This design was run with modified .lib files in place of the original ASAP7 PDK's. Gate delays, capacitances and power were changed (see the excerpt below), so these are not the results of the original ASAP7. The PDK's .lef, .gds and wire RC files are unchanged.

File: src/rtl/io_pad_oe_sequencer.sv
// ---------------------------------------------------------------------------
// io_pad_oe_sequencer
//
// Staggered output-enable sequencer for the I/O pad ring. Pad driver groups
// are switched on one at a time (lowest index first) and off one at a time
// (highest index first), separated by a programmable idle interval, so the
// simultaneous switching current on the shared pad supply bond pads stays
// bounded.
//
// Parameters:
//   NGROUPS     number of pad driver groups (1..32)
//   STAGGER_W   width of the stagger interval field
//
// Ports:
//   clk          sequencer clock
//   rst_n        asynchronous active-low reset
//   force_off    (only with PAD_SEQ_FORCE_OFF_EN) emergency all-off
//   en_req       level request: 1 = enable unmasked groups, 0 = disable all
//   grp_mask     groups taking part; captured when leaving OFF
//   stagger_cfg  idle cycles between steps; captured when leaving OFF
//   oe_grp       registered per-group output enables
//   busy         high while ramping up or down
//   done         high while fully on
//
// Optional feature macro: PAD_SEQ_FORCE_OFF_EN (adds the force_off input).
// ---------------------------------------------------------------------------
module io_pad_oe_sequencer #(
    parameter int NGROUPS   = 8,
    parameter int STAGGER_W = 8
) (
    input  logic                 clk,
    input  logic                 rst_n,
`ifdef PAD_SEQ_FORCE_OFF_EN
    input  logic                 force_off,
`endif
    input  logic                 en_req,
    input  logic [NGROUPS-1:0]   grp_mask,
    input  logic [STAGGER_W-1:0] stagger_cfg,
    output logic [NGROUPS-1:0]   oe_grp,
    output logic                 busy,
    output logic                 done
);

    typedef enum logic [1:0] {
        ST_OFF     = 2'd0,
        ST_RAMP_UP = 2'd1,
        ST_ON      = 2'd2,
        ST_RAMP_DN = 2'd3
    } state_t;

    state_t               state_q, state_d;
    logic [NGROUPS-1:0]   oe_q, oe_d;
    logic [NGROUPS-1:0]   mask_q, mask_d;
    logic [STAGGER_W-1:0] stag_q, stag_d;
    logic [STAGGER_W-1:0] cnt_q, cnt_d;
    logic                 busy_q, busy_d;
    logic                 done_q, done_d;
    logic [NGROUPS-1:0]   pend;
    logic [NGROUPS-1:0]   pick;

    // Isolate the lowest set bit (two's complement trick).
    function automatic logic [NGROUPS-1:0] lowest_bit(input logic [NGROUPS-1:0] v);
        logic [NGROUPS-1:0] one;
        one = {{(NGROUPS-1){1'b0}}, 1'b1};
        return v & (~v + one);
    endfunction

    // Isolate the highest set bit; later (higher) indices overwrite earlier.
    function automatic logic [NGROUPS-1:0] highest_bit(input logic [NGROUPS-1:0] v);
        logic [NGROUPS-1:0] r;
        r = '0;
        for (int i = 0; i < NGROUPS; i++) begin
            if (v[i]) begin
                r    = '0;
                r[i] = 1'b1;
            end
        end
        return r;
    endfunction

    always_comb begin
        state_d = state_q;
        oe_d    = oe_q;
        mask_d  = mask_q;
        stag_d  = stag_q;
        cnt_d   = cnt_q;
        pend    = '0;
        pick    = '0;

        case (state_q)
            ST_OFF: begin
                if (en_req) begin
                    state_d = ST_RAMP_UP;
                    mask_d  = grp_mask;
                    stag_d  = stagger_cfg;
                    cnt_d   = '0;
                end
            end
            ST_RAMP_UP: begin
                // A falling request wins over a pending step: no enable on
                // the reversal edge.
                if (!en_req) begin
                    state_d = ST_RAMP_DN;
                    cnt_d   = '0;
                end else if (cnt_q == '0) begin
                    pend  = mask_q & ~oe_q;
                    pick  = lowest_bit(pend);
                    oe_d  = oe_q | pick;
                    cnt_d = stag_q;
                    // Last pending group (or nothing left) finishes the ramp.
                    if ((pend & ~pick) == '0) begin
                        state_d = ST_ON;
                    end
                end else begin
                    cnt_d = cnt_q - 1'b1;
                end
            end
            ST_ON: begin
                if (!en_req) begin
                    state_d = ST_RAMP_DN;
                    cnt_d   = '0;
                end
            end
            ST_RAMP_DN: begin
                if (en_req) begin
                    state_d = ST_RAMP_UP;
                    cnt_d   = '0;
                end else if (cnt_q == '0) begin
                    pick  = highest_bit(oe_q);
                    oe_d  = oe_q & ~pick;
                    cnt_d = stag_q;
                    if (oe_d == '0) begin
                        state_d = ST_OFF;
                        cnt_d   = '0;
                    end
                end else begin
                    cnt_d = cnt_q - 1'b1;
                end
            end
            default: begin
                state_d = ST_OFF;
                oe_d    = '0;
                cnt_d   = '0;
            end
        endcase

`ifdef PAD_SEQ_FORCE_OFF_EN
        // Emergency path overrides everything, including a high en_req.
        if (force_off) begin
            state_d = ST_OFF;
            oe_d    = '0;
            cnt_d   = '0;
        end
`endif

        busy_d = (state_d == ST_RAMP_UP) || (state_d == ST_RAMP_DN);
        done_d = (state_d == ST_ON);
    end

    always_ff @(posedge clk or negedge rst_n) begin
        if (!rst_n) begin
            state_q <= ST_OFF;
            oe_q    <= '0;
            mask_q  <= '0;
            stag_q  <= '0;
            cnt_q   <= '0;
            busy_q  <= 1'b0;
            done_q  <= 1'b0;
        end else begin
            state_q <= state_d;
            oe_q    <= oe_d;
            mask_q  <= mask_d;
            stag_q  <= stag_d;
            cnt_q   <= cnt_d;
            busy_q  <= busy_d;
            done_q  <= done_d;
        end
    end

    assign oe_grp = oe_q;
    assign busy   = busy_q;
    assign done   = done_q;

endmodule

File: config.mk
export PLATFORM = asap7
export DESIGN_NAME = io_pad_oe_sequencer
export DESIGN_NICKNAME = d
export VERILOG_FILES = /design/src/rtl/io_pad_oe_sequencer.sv
export SDC_FILE = /design/constraint.sdc
export NUM_CORES = 1
export LEC_CHECK = 0
export ABC_CLOCK_PERIOD_IN_PS = 925
export BUFFER_PORTS_ARGS = -buffer_cell BUFx2_ASAP7_75t_R
export CAP_MARGIN = 20
export CORE_ASPECT_RATIO = 0.7
export CORE_UTILIZATION = 61
export CORNER = TC
export CTS_CLUSTER_SIZE = 30
export DETAILED_ROUTE_END_ITERATION = 10
export HOLD_SLACK_MARGIN = 10.0
export PLACE_DENSITY = 0.93
export SLEW_MARGIN = 20
export SYNTH_ARGS = -nofsm -noshare
export SYNTH_HDL_FRONTEND = slang
export SYNTH_SLANG_ARGS = --single-unit
export TC_NLDM_LIB_FILES = /design/modified/asap7sc7p5t_AO_RVT_TT_nldm_211120.lib /design/modified/asap7sc7p5t_INVBUF_RVT_TT_nldm_220122.lib /design/modified/asap7sc7p5t_OA_RVT_TT_nldm_211120.lib /design/modified/asap7sc7p5t_SIMPLE_RVT_TT_nldm_211120.lib /design/modified/asap7sc7p5t_SEQ_RVT_TT_nldm_220123.lib
File: constraint.sdc
# times in ps, capacitances in fF
create_clock -name clk -period 925 [get_ports clk]
set_input_delay 138.75 -clock clk [delete_from_list [all_inputs] [get_ports clk]]
set_output_delay 138.75 -clock clk [all_outputs]
set_load 2 [all_outputs]
File: asap7_excerpts/config.mk
# From asap7/config.mk (excerpt)
# The design's config.mk overrides what is set with ?=.
export DONT_USE_CELLS          = *x1p*_ASAP7* *xp*_ASAP7*
export DONT_USE_CELLS          += SDF* ICG*
export MIN_ROUTING_LAYER       ?= M2
export MIN_CLK_ROUTING_LAYER   ?= M4
export MAX_ROUTING_LAYER       ?= M7
File: asap7_excerpts/tech.lef
# From asap7/lef/asap7_tech_1x_201209.lef (excerpt)
LAYER M1
  TYPE ROUTING ;
  DIRECTION VERTICAL ;
  PITCH 0.036 ;
  WIDTH 0.018 ;
END M1
LAYER M2
  TYPE ROUTING ;
  DIRECTION HORIZONTAL ;
  WIDTH 0.018 ;
  PITCH 0.045 0.036 ;
END M2
LAYER M3
  TYPE ROUTING ;
  DIRECTION VERTICAL ;
  PITCH 0.036 ;
  WIDTH 0.018 ;
END M3
LAYER M4
  TYPE ROUTING ;
  DIRECTION HORIZONTAL ;
  PITCH 0.048 ;
  WIDTH 0.024 ;
END M4
LAYER M5
  TYPE ROUTING ;
  DIRECTION VERTICAL ;
  PITCH 0.048 ;
  WIDTH 0.024 ;
END M5
LAYER M6
  TYPE ROUTING ;
  DIRECTION HORIZONTAL ;
  PITCH 0.064 ;
  WIDTH 0.032 ;
END M6
LAYER M7
  TYPE ROUTING ;
  DIRECTION VERTICAL ;
  PITCH 0.064 ;
  WIDTH 0.032 ;
  TYPE ROUTING ;
  DIRECTION VERTICAL ;
END M7
# From asap7/lef/asap7sc7p5t_28_R_1x_220121a.lef (excerpt)
SITE asap7sc7p5t
  CLASS CORE ;
  SIZE 0.054 BY 0.270 ;
END asap7sc7p5t
File: asap7_excerpts/setRC.tcl
# From asap7/setRC.tcl (excerpt)
# kohm/um and fF/um, for estimates until the routed wires are extracted.
set_layer_rc -layer M2 -resistance 4.62311E-02 -capacitance 1.84542E-01
set_layer_rc -layer M3 -resistance 3.63251E-02 -capacitance 1.53955E-01
set_layer_rc -layer M4 -resistance 2.03083E-02 -capacitance 1.89434E-01
set_layer_rc -layer M5 -resistance 1.93005E-02 -capacitance 1.71593E-01
set_layer_rc -layer M6 -resistance 1.18619E-02 -capacitance 1.76146E-01
set_layer_rc -layer M7 -resistance 1.25311E-02 -capacitance 1.47030E-01
set_wire_rc -signal -resistance 3.23151E-02 -capacitance 1.73323E-01
set_wire_rc -clock -resistance 5.13971E-02 -capacitance 1.44549E-01
File: asap7_excerpts/modified/cells.lib
/* modified .lib: these are not the original PDK's values */
/* Excerpt of the modified library that the flow read. It holds, for a selection of cell families,
   the type with the most total area after synthesis. It also covers part of the worst setup path
   after synthesis. Some of that path's arcs have their delay table, with only the index points near
   the path's slews and loads. Where several tables fit an arc's edges, the slowest sets its delay;
   tables that set no delay on this path are left out. The other tables are samples, cut to their
   first index points. All files have the units and conditions of the first. Everything else is left
   out. */
/* /design/modified/asap7sc7p5t_AO_RVT_TT_nldm_211120.lib (modified) */
library (asap7sc7p5t_AO_RVT_TT_nldm_211120) {
  delay_model : table_lookup;
  capacitive_load_unit (1,ff);
  leakage_power_unit : "1pW";
  time_unit : "1ps";
  voltage_unit : "1V";
  nom_voltage : 0.7;
  lu_table_template (delay_template_7x7_x1) {
    variable_1 : input_net_transition;
    variable_2 : total_output_net_capacitance;
  }
  power_lut_template (power_template_7x7_x1) {
    variable_1 : input_transition_time;
    variable_2 : total_output_net_capacitance;
  }
  cell (AO21x1_ASAP7_75t_R) {
    area : 0.08748;
    leakage_power () {
      value : 131.04;
    }
    pin (Y) {
      direction : output;
      function : "(A1 * A2) + (B)";
      internal_power () {
        related_pin : "B";
        when : "(!A1 * !A2)";
        rise_power (power_template_7x7_x1) {
          index_1 ("5, 10");
          index_2 ("0.72, 1.44, 2.88");
          values ( \
            "0.139479, 0.145074, 0.149654", \
            "0.133739, 0.139017, 0.143766" \
          );
        }
      }
    }
    pin (A1) {
      direction : input;
      capacitance : 0.505983;
    }
    pin (A2) {
      direction : input;
      capacitance : 0.518718;
    }
    pin (B) {
      direction : input;
      capacitance : 0.519371;
    }
  }
  cell (AO21x2_ASAP7_75t_R) {
    area : 0.10206;
    pin (Y) {
      direction : output;
      function : "(A1 * A2) + (B)";
      timing () {
        related_pin : "B";
        timing_sense : positive_unate;
        timing_type : combinational;
        when : "(!A1 * A2)";
        cell_fall (delay_template_7x7_x1) {
          index_1 ("10, 20, 40");
          index_2 ("1.44, 2.88, 5.76");
          values ( \
            "27.1621, 30.7146, 36.5821", \
            "29.7732, 33.3502, 39.2202", \
            "34.8048, 38.3381, 44.1659" \
          );
        }
      }
    }
    pin (A1) {
      direction : input;
      capacitance : 0.506268;
    }
    pin (A2) {
      direction : input;
      capacitance : 0.520338;
    }
    pin (B) {
      direction : input;
      capacitance : 0.520926;
    }
  }
}
/* /design/modified/asap7sc7p5t_INVBUF_RVT_TT_nldm_220122.lib (modified) */
library (asap7sc7p5t_INVBUF_RVT_TT_nldm_211120) {
  lu_table_template (delay_template_7x7_x1) {
    variable_1 : input_net_transition;
    variable_2 : total_output_net_capacitance;
  }
  cell (BUFx2_ASAP7_75t_R) {
    area : 0.0729;
    leakage_power () {
      value : 206.003;
    }
    pin (Y) {
      direction : output;
      function : "A";
      timing () {
        related_pin : "A";
        timing_sense : positive_unate;
        timing_type : combinational;
        cell_rise (delay_template_7x7_x1) {
          index_1 ("5, 10, 20");
          index_2 ("1.44, 2.88, 5.76");
          values ( \
            "16.4535, 19.6749, 25.4798", \
            "18.1807, 21.3344, 27.2457", \
            "21.3194, 24.4944, 30.2737" \
          );
        }
      }
    }
    pin (A) {
      direction : input;
      capacitance : 0.523593;
    }
  }
  cell (INVx1_ASAP7_75t_R) {
    area : 0.04374;
    leakage_power () {
      value : 105.899;
    }
    pin (Y) {
      direction : output;
      function : "!A";
      timing () {
        related_pin : "A";
        timing_sense : negative_unate;
        timing_type : combinational;
        cell_rise (delay_template_7x7_x1) {
          index_1 ("5, 10");
          index_2 ("0.72, 1.44, 2.88");
          values ( \
            "5.87108, 8.36506, 13.2392", \
            "7.39446, 9.87351, 14.716" \
          );
        }
      }
    }
    pin (A) {
      direction : input;
      capacitance : 0.632327;
    }
  }
}
/* /design/modified/asap7sc7p5t_OA_RVT_TT_nldm_211120.lib (modified) */
library (asap7sc7p5t_OA_RVT_TT_nldm_211120) {
  lu_table_template (delay_template_7x7_x1) {
    variable_1 : input_net_transition;
    variable_2 : total_output_net_capacitance;
  }
  cell (OA21x2_ASAP7_75t_R) {
    area : 0.10206;
    leakage_power () {
      value : 209.83;
    }
    pin (Y) {
      direction : output;
      function : "(A1 * B) + (A2 * B)";
      timing () {
        related_pin : "A1";
        timing_sense : positive_unate;
        timing_type : combinational;
        cell_rise (delay_template_7x7_x1) {
          index_1 ("5, 10");
          index_2 ("1.44, 2.88, 5.76");
          values ( \
            "21.8763, 25.7012, 32.3399", \
            "23.4537, 27.276, 33.9065" \
          );
        }
      }
    }
    pin (A1) {
      direction : input;
      capacitance : 0.388279;
    }
    pin (A2) {
      direction : input;
      capacitance : 0.409424;
    }
    pin (B) {
      direction : input;
      capacitance : 0.400858;
    }
  }
}
/* /design/modified/asap7sc7p5t_SIMPLE_RVT_TT_nldm_211120.lib (modified) */
library (asap7sc7p5t_SIMPLE_RVT_TT_nldm_211120) {
  lu_table_template (delay_template_7x7_x1) {
    variable_1 : input_net_transition;
    variable_2 : total_output_net_capacitance;
  }
  power_lut_template (power_template_7x7_x1) {
    variable_1 : input_transition_time;
    variable_2 : total_output_net_capacitance;
  }
  cell (AND3x1_ASAP7_75t_R) {
    area : 0.08748;
    leakage_power () {
      value : 135.018;
    }
    pin (Y) {
      direction : output;
      function : "(A * B * C)";
    }
    pin (A) {
      direction : input;
      capacitance : 0.589755;
    }
    pin (B) {
      direction : input;
      capacitance : 0.553015;
    }
    pin (C) {
      direction : input;
      capacitance : 0.55229;
    }
  }
  cell (AND5x2_ASAP7_75t_R) {
    area : 0.2916;
    pin (Y) {
      direction : output;
      function : "(A * B * C * D * E)";
      timing () {
        related_pin : "E";
        timing_sense : positive_unate;
        timing_type : combinational;
        cell_rise (delay_template_7x7_x1) {
          index_1 ("20, 40");
          index_2 ("5.76, 11.52, 23.04");
          values ( \
            "79.0632, 98.7516, 134.397", \
            "83.5991, 103.276, 138.915" \
          );
        }
      }
    }
    pin (A) {
      direction : input;
      capacitance : 0.997415;
    }
    pin (B) {
      direction : input;
      capacitance : 0.948971;
    }
    pin (C) {
      direction : input;
      capacitance : 0.977818;
    }
    pin (D) {
      direction : input;
      capacitance : 0.947618;
    }
    pin (E) {
      direction : input;
      capacitance : 0.934934;
    }
  }
  cell (MAJx2_ASAP7_75t_R) {
    area : 0.13122;
    leakage_power () {
      value : 251.7;
    }
    pin (Y) {
      direction : output;
      function : "(A * B) + (A * C) + (B * C)";
      timing () {
        related_pin : "A";
        timing_sense : positive_unate;
        timing_type : combinational;
        cell_rise (delay_template_7x7_x1) {
          index_1 ("5, 10");
          index_2 ("1.44, 2.88");
          values ( \
            "19.1897, 22.5949", \
            "20.496, 23.8944" \
          );
        }
      }
    }
    pin (A) {
      direction : input;
      capacitance : 0.60957;
    }
    pin (B) {
      direction : input;
      capacitance : 1.15026;
    }
    pin (C) {
      direction : input;
      capacitance : 0.97819;
    }
  }
  cell (NAND2x1_ASAP7_75t_R) {
    area : 0.08748;
    leakage_power () {
      value : 95.7973;
    }
    pin (Y) {
      direction : output;
      function : "(!A) + (!B)";
      timing () {
        related_pin : "A";
        timing_sense : negative_unate;
        timing_type : combinational;
        cell_rise (delay_template_7x7_x1) {
          index_1 ("5, 10");
          index_2 ("0.72, 1.44");
          values ( \
            "13.594, 17.4771", \
            "15.8412, 19.8517" \
          );
        }
      }
    }
    pin (A) {
      direction : input;
      capacitance : 0.722834;
    }
    pin (B) {
      direction : input;
      capacitance : 0.722942;
    }
  }
  cell (NOR2x1_ASAP7_75t_R) {
    area : 0.08748;
    leakage_power () {
      value : 186.283;
    }
    pin (Y) {
      direction : output;
      function : "(!A * !B)";
      timing () {
        related_pin : "B";
        timing_sense : negative_unate;
        timing_type : combinational;
        cell_fall (delay_template_7x7_x1) {
          index_1 ("20, 40, 80");
          index_2 ("0.72, 1.44");
          values ( \
            "16.0045, 20.3227", \
            "20.9313, 26.8169", \
            "27.6581, 35.5659" \
          );
        }
      }
      internal_power () {
        related_pin : "B";
        rise_power (power_template_7x7_x1) {
          index_1 ("5, 10, 20");
          index_2 ("0.72, 1.44, 2.88");
          values ( \
            "0.374053, 0.381384, 0.386651", \
            "0.362194, 0.373474, 0.376603", \
            "0.354051, 0.360062, 0.36674" \
          );
        }
      }
    }
    pin (A) {
      direction : input;
      capacitance : 0.761034;
    }
    pin (B) {
      direction : input;
      capacitance : 0.773057;
    }
  }
  cell (OR4x1_ASAP7_75t_R) {
    area : 0.10206;
    leakage_power () {
      value : 136.793;
    }
    pin (Y) {
      direction : output;
      function : "(A) + (B) + (C) + (D)";
      timing () {
        related_pin : "A";
        timing_sense : positive_unate;
        timing_type : combinational;
        cell_rise (delay_template_7x7_x1) {
          index_1 ("5, 10");
          index_2 ("0.72, 1.44");
          values ( \
            "13.7664, 16.8934", \
            "15.4952, 18.6075" \
          );
        }
      }
    }
    pin (A) {
      direction : input;
      capacitance : 0.637907;
    }
    pin (B) {
      direction : input;
      capacitance : 0.590485;
    }
    pin (C) {
      direction : input;
      capacitance : 0.586121;
    }
    pin (D) {
      direction : input;
      capacitance : 0.606938;
    }
  }
  cell (TIEHIx1_ASAP7_75t_R) {
    area : 0.04374;
    leakage_power () {
      value : 0.973285;
    }
    pin (H) {
      direction : output;
      function : "1";
    }
  }
  cell (XOR2x2_ASAP7_75t_R) {
    area : 0.16038;
    leakage_power () {
      value : 507.305;
    }
    pin (Y) {
      direction : output;
      function : "(A * !B) + (!A * B)";
      timing () {
        related_pin : "A";
        timing_sense : positive_unate;
        timing_type : combinational;
        when : "!B";
        cell_rise (delay_template_7x7_x1) {
          index_1 ("5, 10, 20");
          index_2 ("1.44, 2.88, 5.76");
          values ( \
            "31.5803, 36.9362, 46.1153", \
            "33.2341, 38.5863, 47.7653", \
            "36.3006, 41.6279, 50.7748" \
          );
        }
      }
    }
    pin (A) {
      direction : input;
      capacitance : 0.930045;
    }
    pin (B) {
      direction : input;
      capacitance : 0.981751;
    }
  }
}
/* /design/modified/asap7sc7p5t_SEQ_RVT_TT_nldm_220123.lib (modified) */
library (asap7sc7p5t_SEQ_RVT_TT_nldm_220123) {
  lu_table_template (delay_template_7x7) {
    variable_1 : input_net_transition;
    variable_2 : total_output_net_capacitance;
  }
  power_lut_template (passive_power_template_7x1) {
    variable_1 : input_transition_time;
  }
  cell (DFFASRHQNx1_ASAP7_75t_R) {
    area : 0.37908;
    leakage_power () {
      value : 328.953;
    }
    pin (QN) {
      direction : output;
      function : "IQN";
      timing () {
        related_pin : "CLK";
        timing_sense : non_unate;
        timing_type : rising_edge;
        cell_rise (delay_template_7x7) {
          index_1 ("5, 10");
          index_2 ("2.88, 5.76, 11.52");
          values ( \
            "92.9523, 113.125, 147.843", \
            "95.4245, 115.599, 150.317" \
          );
        }
      }
    }
    pin (CLK) {
      direction : input;
      capacitance : 0.398093;
      internal_power () {
        when : "(!D * !RESETN * !SETN * !QN)";
        rise_power (passive_power_template_7x1) {
          index_1 ("5, 10");
          values ( \
            "0.328427, 0.324853" \
          );
        }
      }
    }
    pin (D) {
      direction : input;
      capacitance : 0.483044;
    }
    pin (RESETN) {
      direction : input;
      capacitance : 0.636219;
    }
    pin (SETN) {
      direction : input;
      capacitance : 0.928327;
    }
    ff (IQN,IQNN) {
      clear : "!SETN";
      clocked_on : "CLK";
      next_state : "!D";
      preset : "!RESETN";
    }
  }
}
(results with the modified .lib)
## Word level (Yosys, flattened, before mapping)

Index checks and enable logic that the tools add are counted.

- Register bits: 36
- Input bits: 19
- Output and inout bits: 10
- Logic and storage cells: 72

- Add/subtract/negate cells: 2
- Equal/unequal tests: 12
- Multiplexer cells: 33
- Bitwise gates (word level): 9
- Reductions and logical operators: 9

Operator list:

| operator | number |
|---|---|
| two-way mux 8 bit | 21 |
| AND 8 bit | 4 |
| NOT 8 bit | 4 |
| case mux 8 bit (4 select lines) | 1 |
| zero test 8 bit | 3 |
| two-way mux 2 bit | 8 |
| case mux 8 bit (2 select lines) | 1 |
| inequality test 2 bit (second input constant) | 6 |
| adder 8 x 1 -> 8 bit (second input constant) | 1 |
| equality test 2 bit (second input constant) | 4 |
| bitwise OR 8 bit | 1 |
| case mux 2 bit (4 select lines) | 1 |
| subtractor 8 x 1 -> 8 bit (second input constant) | 1 |
| AND reduction 5 bit | 1 |
| equality test 2 x 1 -> 1 bit (second input constant) | 2 |
| AND reduction 2 bit | 2 |
| zero test 2 bit | 1 |
| nonzero test 2 bit | 1 |
| logical OR 1 bit | 1 |
| two-way mux 1 bit | 1 |

## Longest topological paths before layout

- Word-level depth: 20
- Depth in mapped cells: 8
- Mapped depth without buffers: 6

## Worst setup path before layout

Ideal clock, no wire load.

- Kind: register to register
- From: register cnt_q[1]
- To: register oe_q[2], in the netlist oe_grp[2]
- Setup time: 11.9 ps
- Arrival: 363.8 ps
- Required time: 913.1 ps
- Path slack: 549.3 ps
- Cell stages (with the launch flop): 7
- Buffers on the path: 0
- Clock period less this slack: 375.7 ps
- Cells stage by stage: DFFASRHQNx1 -> AND5x2 -> AND2x4 -> AND2x4 -> AND5x2 -> NOR2x1 -> AO21x2

- Word-level cells in the longest chain between the ends: 3
- Elaborated cells on any way between the ends: 4
- Those cells by class: 2 x eq/ne; 2 x reduce/logical

Ends and longest elaborated chain:

| item | RTL line | RTL |
|---|---|---|
| start: declaration | 55 | `logic [STAGGER_W-1:0] cnt_q, cnt_d;` |
| start signal: assignment | 174 | `cnt_q <= cnt_d;` |
| zero test 8 bit (*) | 105, 128 |  |
| inequality test 2 bit (no line) | - |  |
| AND reduction 5 bit (no line) (*) | - |  |
| end signal: assignment | 163 | `oe_q <= '0;` |
| end signal: assignment | 171 | `oe_q <= oe_d;` |
| end: declaration | 52 | `logic [NGROUPS-1:0] oe_q, oe_d;` |

Every way passes the cells marked *; elsewhere a longest branch is shown, timed or not.
A chain may end at the register's enable or synchronous reset.

## Worst setup path after layout

- From: register state_q[1]
- To: register oe_q[2], in the netlist oe_grp[2]

- Word-level cells in the longest chain between the ends: 3
- Elaborated cells on any way between the ends: 9
- Those cells by class: 6 x eq/ne; 1 x mux; 2 x reduce/logical

Ends and longest elaborated chain:

| item | RTL line | RTL |
|---|---|---|
| start: declaration | 51 | `state_t state_q, state_d;` |
| start signal: assignment | 170 | `state_q <= state_d;` |
| equality test 2 x 1 -> 1 bit or equality test 2 bit (tied branches) | - |  |
| inequality test 2 bit (no line) or nonzero test 2 bit (tied branches) | - |  |
| AND reduction 5 bit (no line) | - |  |

Parallel ways exist; a longest one is shown, timed or not.

## Cells and area after synthesis, for the excerpt's cell types

Instances and area:

| cell | number | area of all instances (um^2) |
|---|---|---|
| DFFASRHQNx1 | 35 | 13.268 |
| AO21x1 | 27 | 2.362 |
| NOR2x1 | 27 | 2.362 |
| NAND2x1 | 14 | 1.225 |
| OA21x2 | 11 | 1.123 |
| INVx1 | 24 | 1.050 |
| BUFx2 | 12 | 0.875 |
| OR4x1 | 7 | 0.714 |
| AND3x1 | 8 | 0.700 |
| AND5x2 | 2 | 0.583 |
| MAJx2 | 4 | 0.525 |
| XOR2x2 | 2 | 0.321 |
| AO21x2 | 1 | 0.102 |
| TIEHIx1 | 1 | 0.044 |
| types not in the excerpt (20) | 51 | 6.080 |
| total | 226 | 31.332 |

## Cell delays on the worst setup path before layout

Ideal clock, no wire load.

- Kind: register to register
- Clock arrival at the launching flip-flop: 0.0 ps

Arc by arc:

| cell | timing arc | edge in and out | input slew (ps) | fanout | output load (fF) | cell delay (ps) |
|---|---|---|---|---|---|---|
| DFFASRHQNx1 | CLK to QN | rise to rise | 0.0 | 6 | 3.55 | 95.2 |
| AND5x2 | B to Y | rise to rise | 64.2 | 8 | 5.19 | 84.1 |
| AND2x4 | A to Y | rise to rise | 50.2 | 5 | 3.54 | 42.7 |
| AND2x4 | A to Y | rise to rise | 21.5 | 8 | 4.55 | 37.4 |
| AND5x2 | E to Y | rise to rise | 24.1 | 1 | 0.77 | 62.9 |
| NOR2x1 | B to Y | rise to fall | 23.0 | 1 | 0.52 | 15.5 |
| AO21x2 | B to Y | fall to fall | 14.6 | 1 | 0.48 | 26.0 |

- Arrival: 363.8 ps
- Required time: 913.1 ps
- Path slack: 549.3 ps

(results with the modified .lib)
==> impl_metrics.csv <==
group,metric,value,unit
outcome,status,"finished, final reports clean",
clocking,path_clk_slew,31,ps
timing,fin_tns_setup,0,ps
clocking,numClockSinks,35,
synthesis,ys.flop_type,"DFFASRHQNx1",
detailed_routing,wl,551,µm
synthesis,synthDistinctLibCells,34,
synthesis,yosysTopAreaCellShare,42.3,%
clocking,cts_buffers,5,
clocking,clkLatencyLatePin,50,ps
synthesis,synth_seq_cells,35,
setup_path,endpoint_kind,"flop",
timing,slew_headroom,56.1,%
synthesis,synth_warnings,1,
setup_path,cp-start-kind,"flop",
detailed_routing,routed_via_density,6.97,
placed_design,post-place-ws,498,ps
detailed_routing,ant_nets,0,
setup_path,rr_worst_depth,6,
layout,final_area,35.6,µm²
synthesis,synth_cells,226,
floorplan,initial_utilization,64.8,%
detailed_routing,wirelength_m2,222,µm
layout,drive_gt1_share,26.2,%
global_routing,use_m3,14.0,%
timing,setup_ws,503,ps
setup_path,critPathKind,"reg -> reg",
synthesis,synthTopCellsByArea,"DFFASRHQNx1 42%, AO21x1 7.5%, NOR2x1 7.5%, NAND2x1 3.9%, OA21x2 3.6%",
timing,worst_slew_pin_slew,140,ps
global_routing,grtUsagem4,3.78,%
placed_design,placedCellCount,317,
setup_path,rr_startpoint,"state_q[1]",
synthesis,yosysTopAreaCell,"DFFASRHQNx1",
placed_design,dpl.hpwl,417,µm
timing,fmaxAchievable,2370,MHz
power,power_leakage,30.4,nW
layout,fin_nets,301,
clocking,cts_tree,"done",
power,peakVddDrop,0.00243,V
timing,fin_skew,4.84,ps
floorplan,dieArea,84.5,µm²
clocking,cts_resized,0,
power,power.density,7930,nW/µm²
detailed_routing,dr.pass1.iters,3,
run,drv_cap,0,
timing,finalCritPeriodShare,45.7,%
global_routing,use_m2,21.2,%
global_routing,grt_usage,8.15,%
clocking,clock-root-buffer,"BUFx2",
clocking,htreeDepth,2,
synthesis,syn_area_per_cell,0.139,µm²
detailed_routing,vias,2257,
detailed_routing,avgRoutedWirePerCell,1.70,µm
floorplan,die_h,8.00,µm
synthesis,async_flop_share,100,%
timing,finalHoldViolations,0,
global_routing,grt_pass1_wl,913,µm
synthesis,synth-seq-area-share,42.3,%
power,power,0.282,mW
clocking,cts_setup_buffers,0,
setup_path,reg2reg_slack,503,ps
timing,rsz0062_at_grt,"false",
layout,area_growth_syn_to_layout,13.5,%
global_routing,gr-total-overflow,0,
floorplan,fp-row-count,21,
layout,instances_no_fill,324,
placed_design,portBuffers,28,
global_routing,grt_max_degree,36,
detailed_routing,m3WireLength,245,µm
detailed_routing,wl_m4,73,µm
timing,setup_viol,0,
setup_path,r2r_end,"oe_grp[2]",
clocking,ctsHoldBuffers,0,
setup_path,worstPathMaxFanout,12,
timing,maxSlewViolCount,0,
detailed_routing,drc_errors,0,
floorplan,core-area,48.4,µm²
floorplan,pin_count,29,
clocking,ctsLongestPathBuffers,2,
global_routing,top_usage_layer,"M2",
min_path,worstHoldPathType,"in -> async",
detailed_routing,first_iter_violations,41,
layout,n_antenna_cell,0,
synthesis,syn-cell-area,31.3,µm²
global_routing,grt_pass1_vias,1970,
setup_path,cp_data_required_time,974,ps
placed_design,place_congestion,0.536,
floorplan,die_x,10.6,µm
timing,fin_crit,422,ps
placed_design,dpl_cell_area,35.1,µm²
setup_path,cp.arrival,472,ps
per-stage QoR:
stage                     util, %  hold WS, ps
after floorplan                 -         91.6
after global placement       72.5         91.9
after detailed placement     72.5         95.4
after CTS                    73.5         88.8
after global routing         73.5         87.8
final                        73.5         85.9
cells in the mapped netlist (2+ instances only):
cell / number
NOR2x1: 27
AND2x2: 4
NAND2x1: 14
INVx1: 24
DFFASRHQNx1: 35
XOR2x2: 2
AND2x4: 2
OA211x2: 2
OA22x2: 4
OR2x2: 3
OR4x1: 7
MAJx2: 4
OR3x1: 6
AO32x1: 4
AOI22x1: 5
AND5x2: 2
AND4x1: 3
BUFx2: 12
AOI21x1: 8
AND3x1: 8
OA21x2: 11
AO21x1: 27
where the power goes:
| group | internal [mW] | switching, mW | total [mW] |
|---|---|---|---|
| combinational | 0.0897 | 0.0621 | 0.152 |
| clock | 0.00874 | 0.0141 | 0.0229 |
| sequential | 0.0828 | 0.0247 | 0.108 |
| total | 0.181 | 0.101 | 0.282 |
sequential cells by signal, indices dropped and copies added, names as in the netlist:
name     flops
mask_q       8
stag_q       8
state_q      1
done         1
cnt_q        8
oe_grp       8
busy         1
cell type report:
cell class	instances	area, µm²
multi-input cells	152	15.9
flip-flops and latches	35	13.3
fillers	248	12.8
repair buffers	29	2.13
tie cells	35	1.53
well taps	42	1.22
inverters	24	1.05
clock buffers	5	0.365
clock inverters	2	0.146
layout by cell type, fill, tap and decap left out, types with 4 or more instances in the layout:
cell          n
AND3x1        8
OR3x1         6
DFFASRHQNx1  35
NOR2x1       27
AO21x1       27
NAND2x1      14
BUFx2        33
OA21x2       11
TIEHIx1      35
INVx1        24
AO32x1        4
OA22x2        4
AOI22x1       5
AOI21x1       8
AND2x2        4
OR4x1         7
MAJx2         4
worst max-delay path by stage:
stage / from / end / slack, ps / depth (start not counted)
finish: state_q[1] / oe_grp[2] / 503 / 6
global route: state_q[1] / oe_grp[2] / 493 / 6
CTS: state_q[1] / oe_grp[2] / 503 / 6
detailed placement: en_req / oe_grp[2] / 498 / 7
global placement: en_req / oe_grp[2] / 502 / 7
floorplan: cnt_q[1] / oe_grp[2] / 549 / 6
critical path: stages (launching register included):
cell and delay [ps]:
DFFASRHQNx1 147, XOR2x2 77, NOR2x1 31, AND2x4 53
AND5x2 64, NOR2x1 16, AO21x2 32
routing by layer:
metal	vias to the layer above	share of wire, %
M7	-	0
M6	0	0
M5	0	1.8
M4	17	13
M3	153	44
M2	1231	40
M1	856	-
logic make-up (layout without fill, tap and decap cells):
group | Yosys count | in the layout | synth area share (%)
and+or+nand+nor | 80 | 80 | 25.0
AOI/OAI and AO/OA | 65 | 65 | 22.4
buffers and inverters | 38 | 60 | 6.89
DFF | 35 | 35 | 42.3
adders and majority gates | 4 | 4 | 1.68
xor gates and xnor gates | 3 | 3 | 1.54
other | 1 | 35 | 0.140
Note: power is estimated with default switching activity, not from simulation.
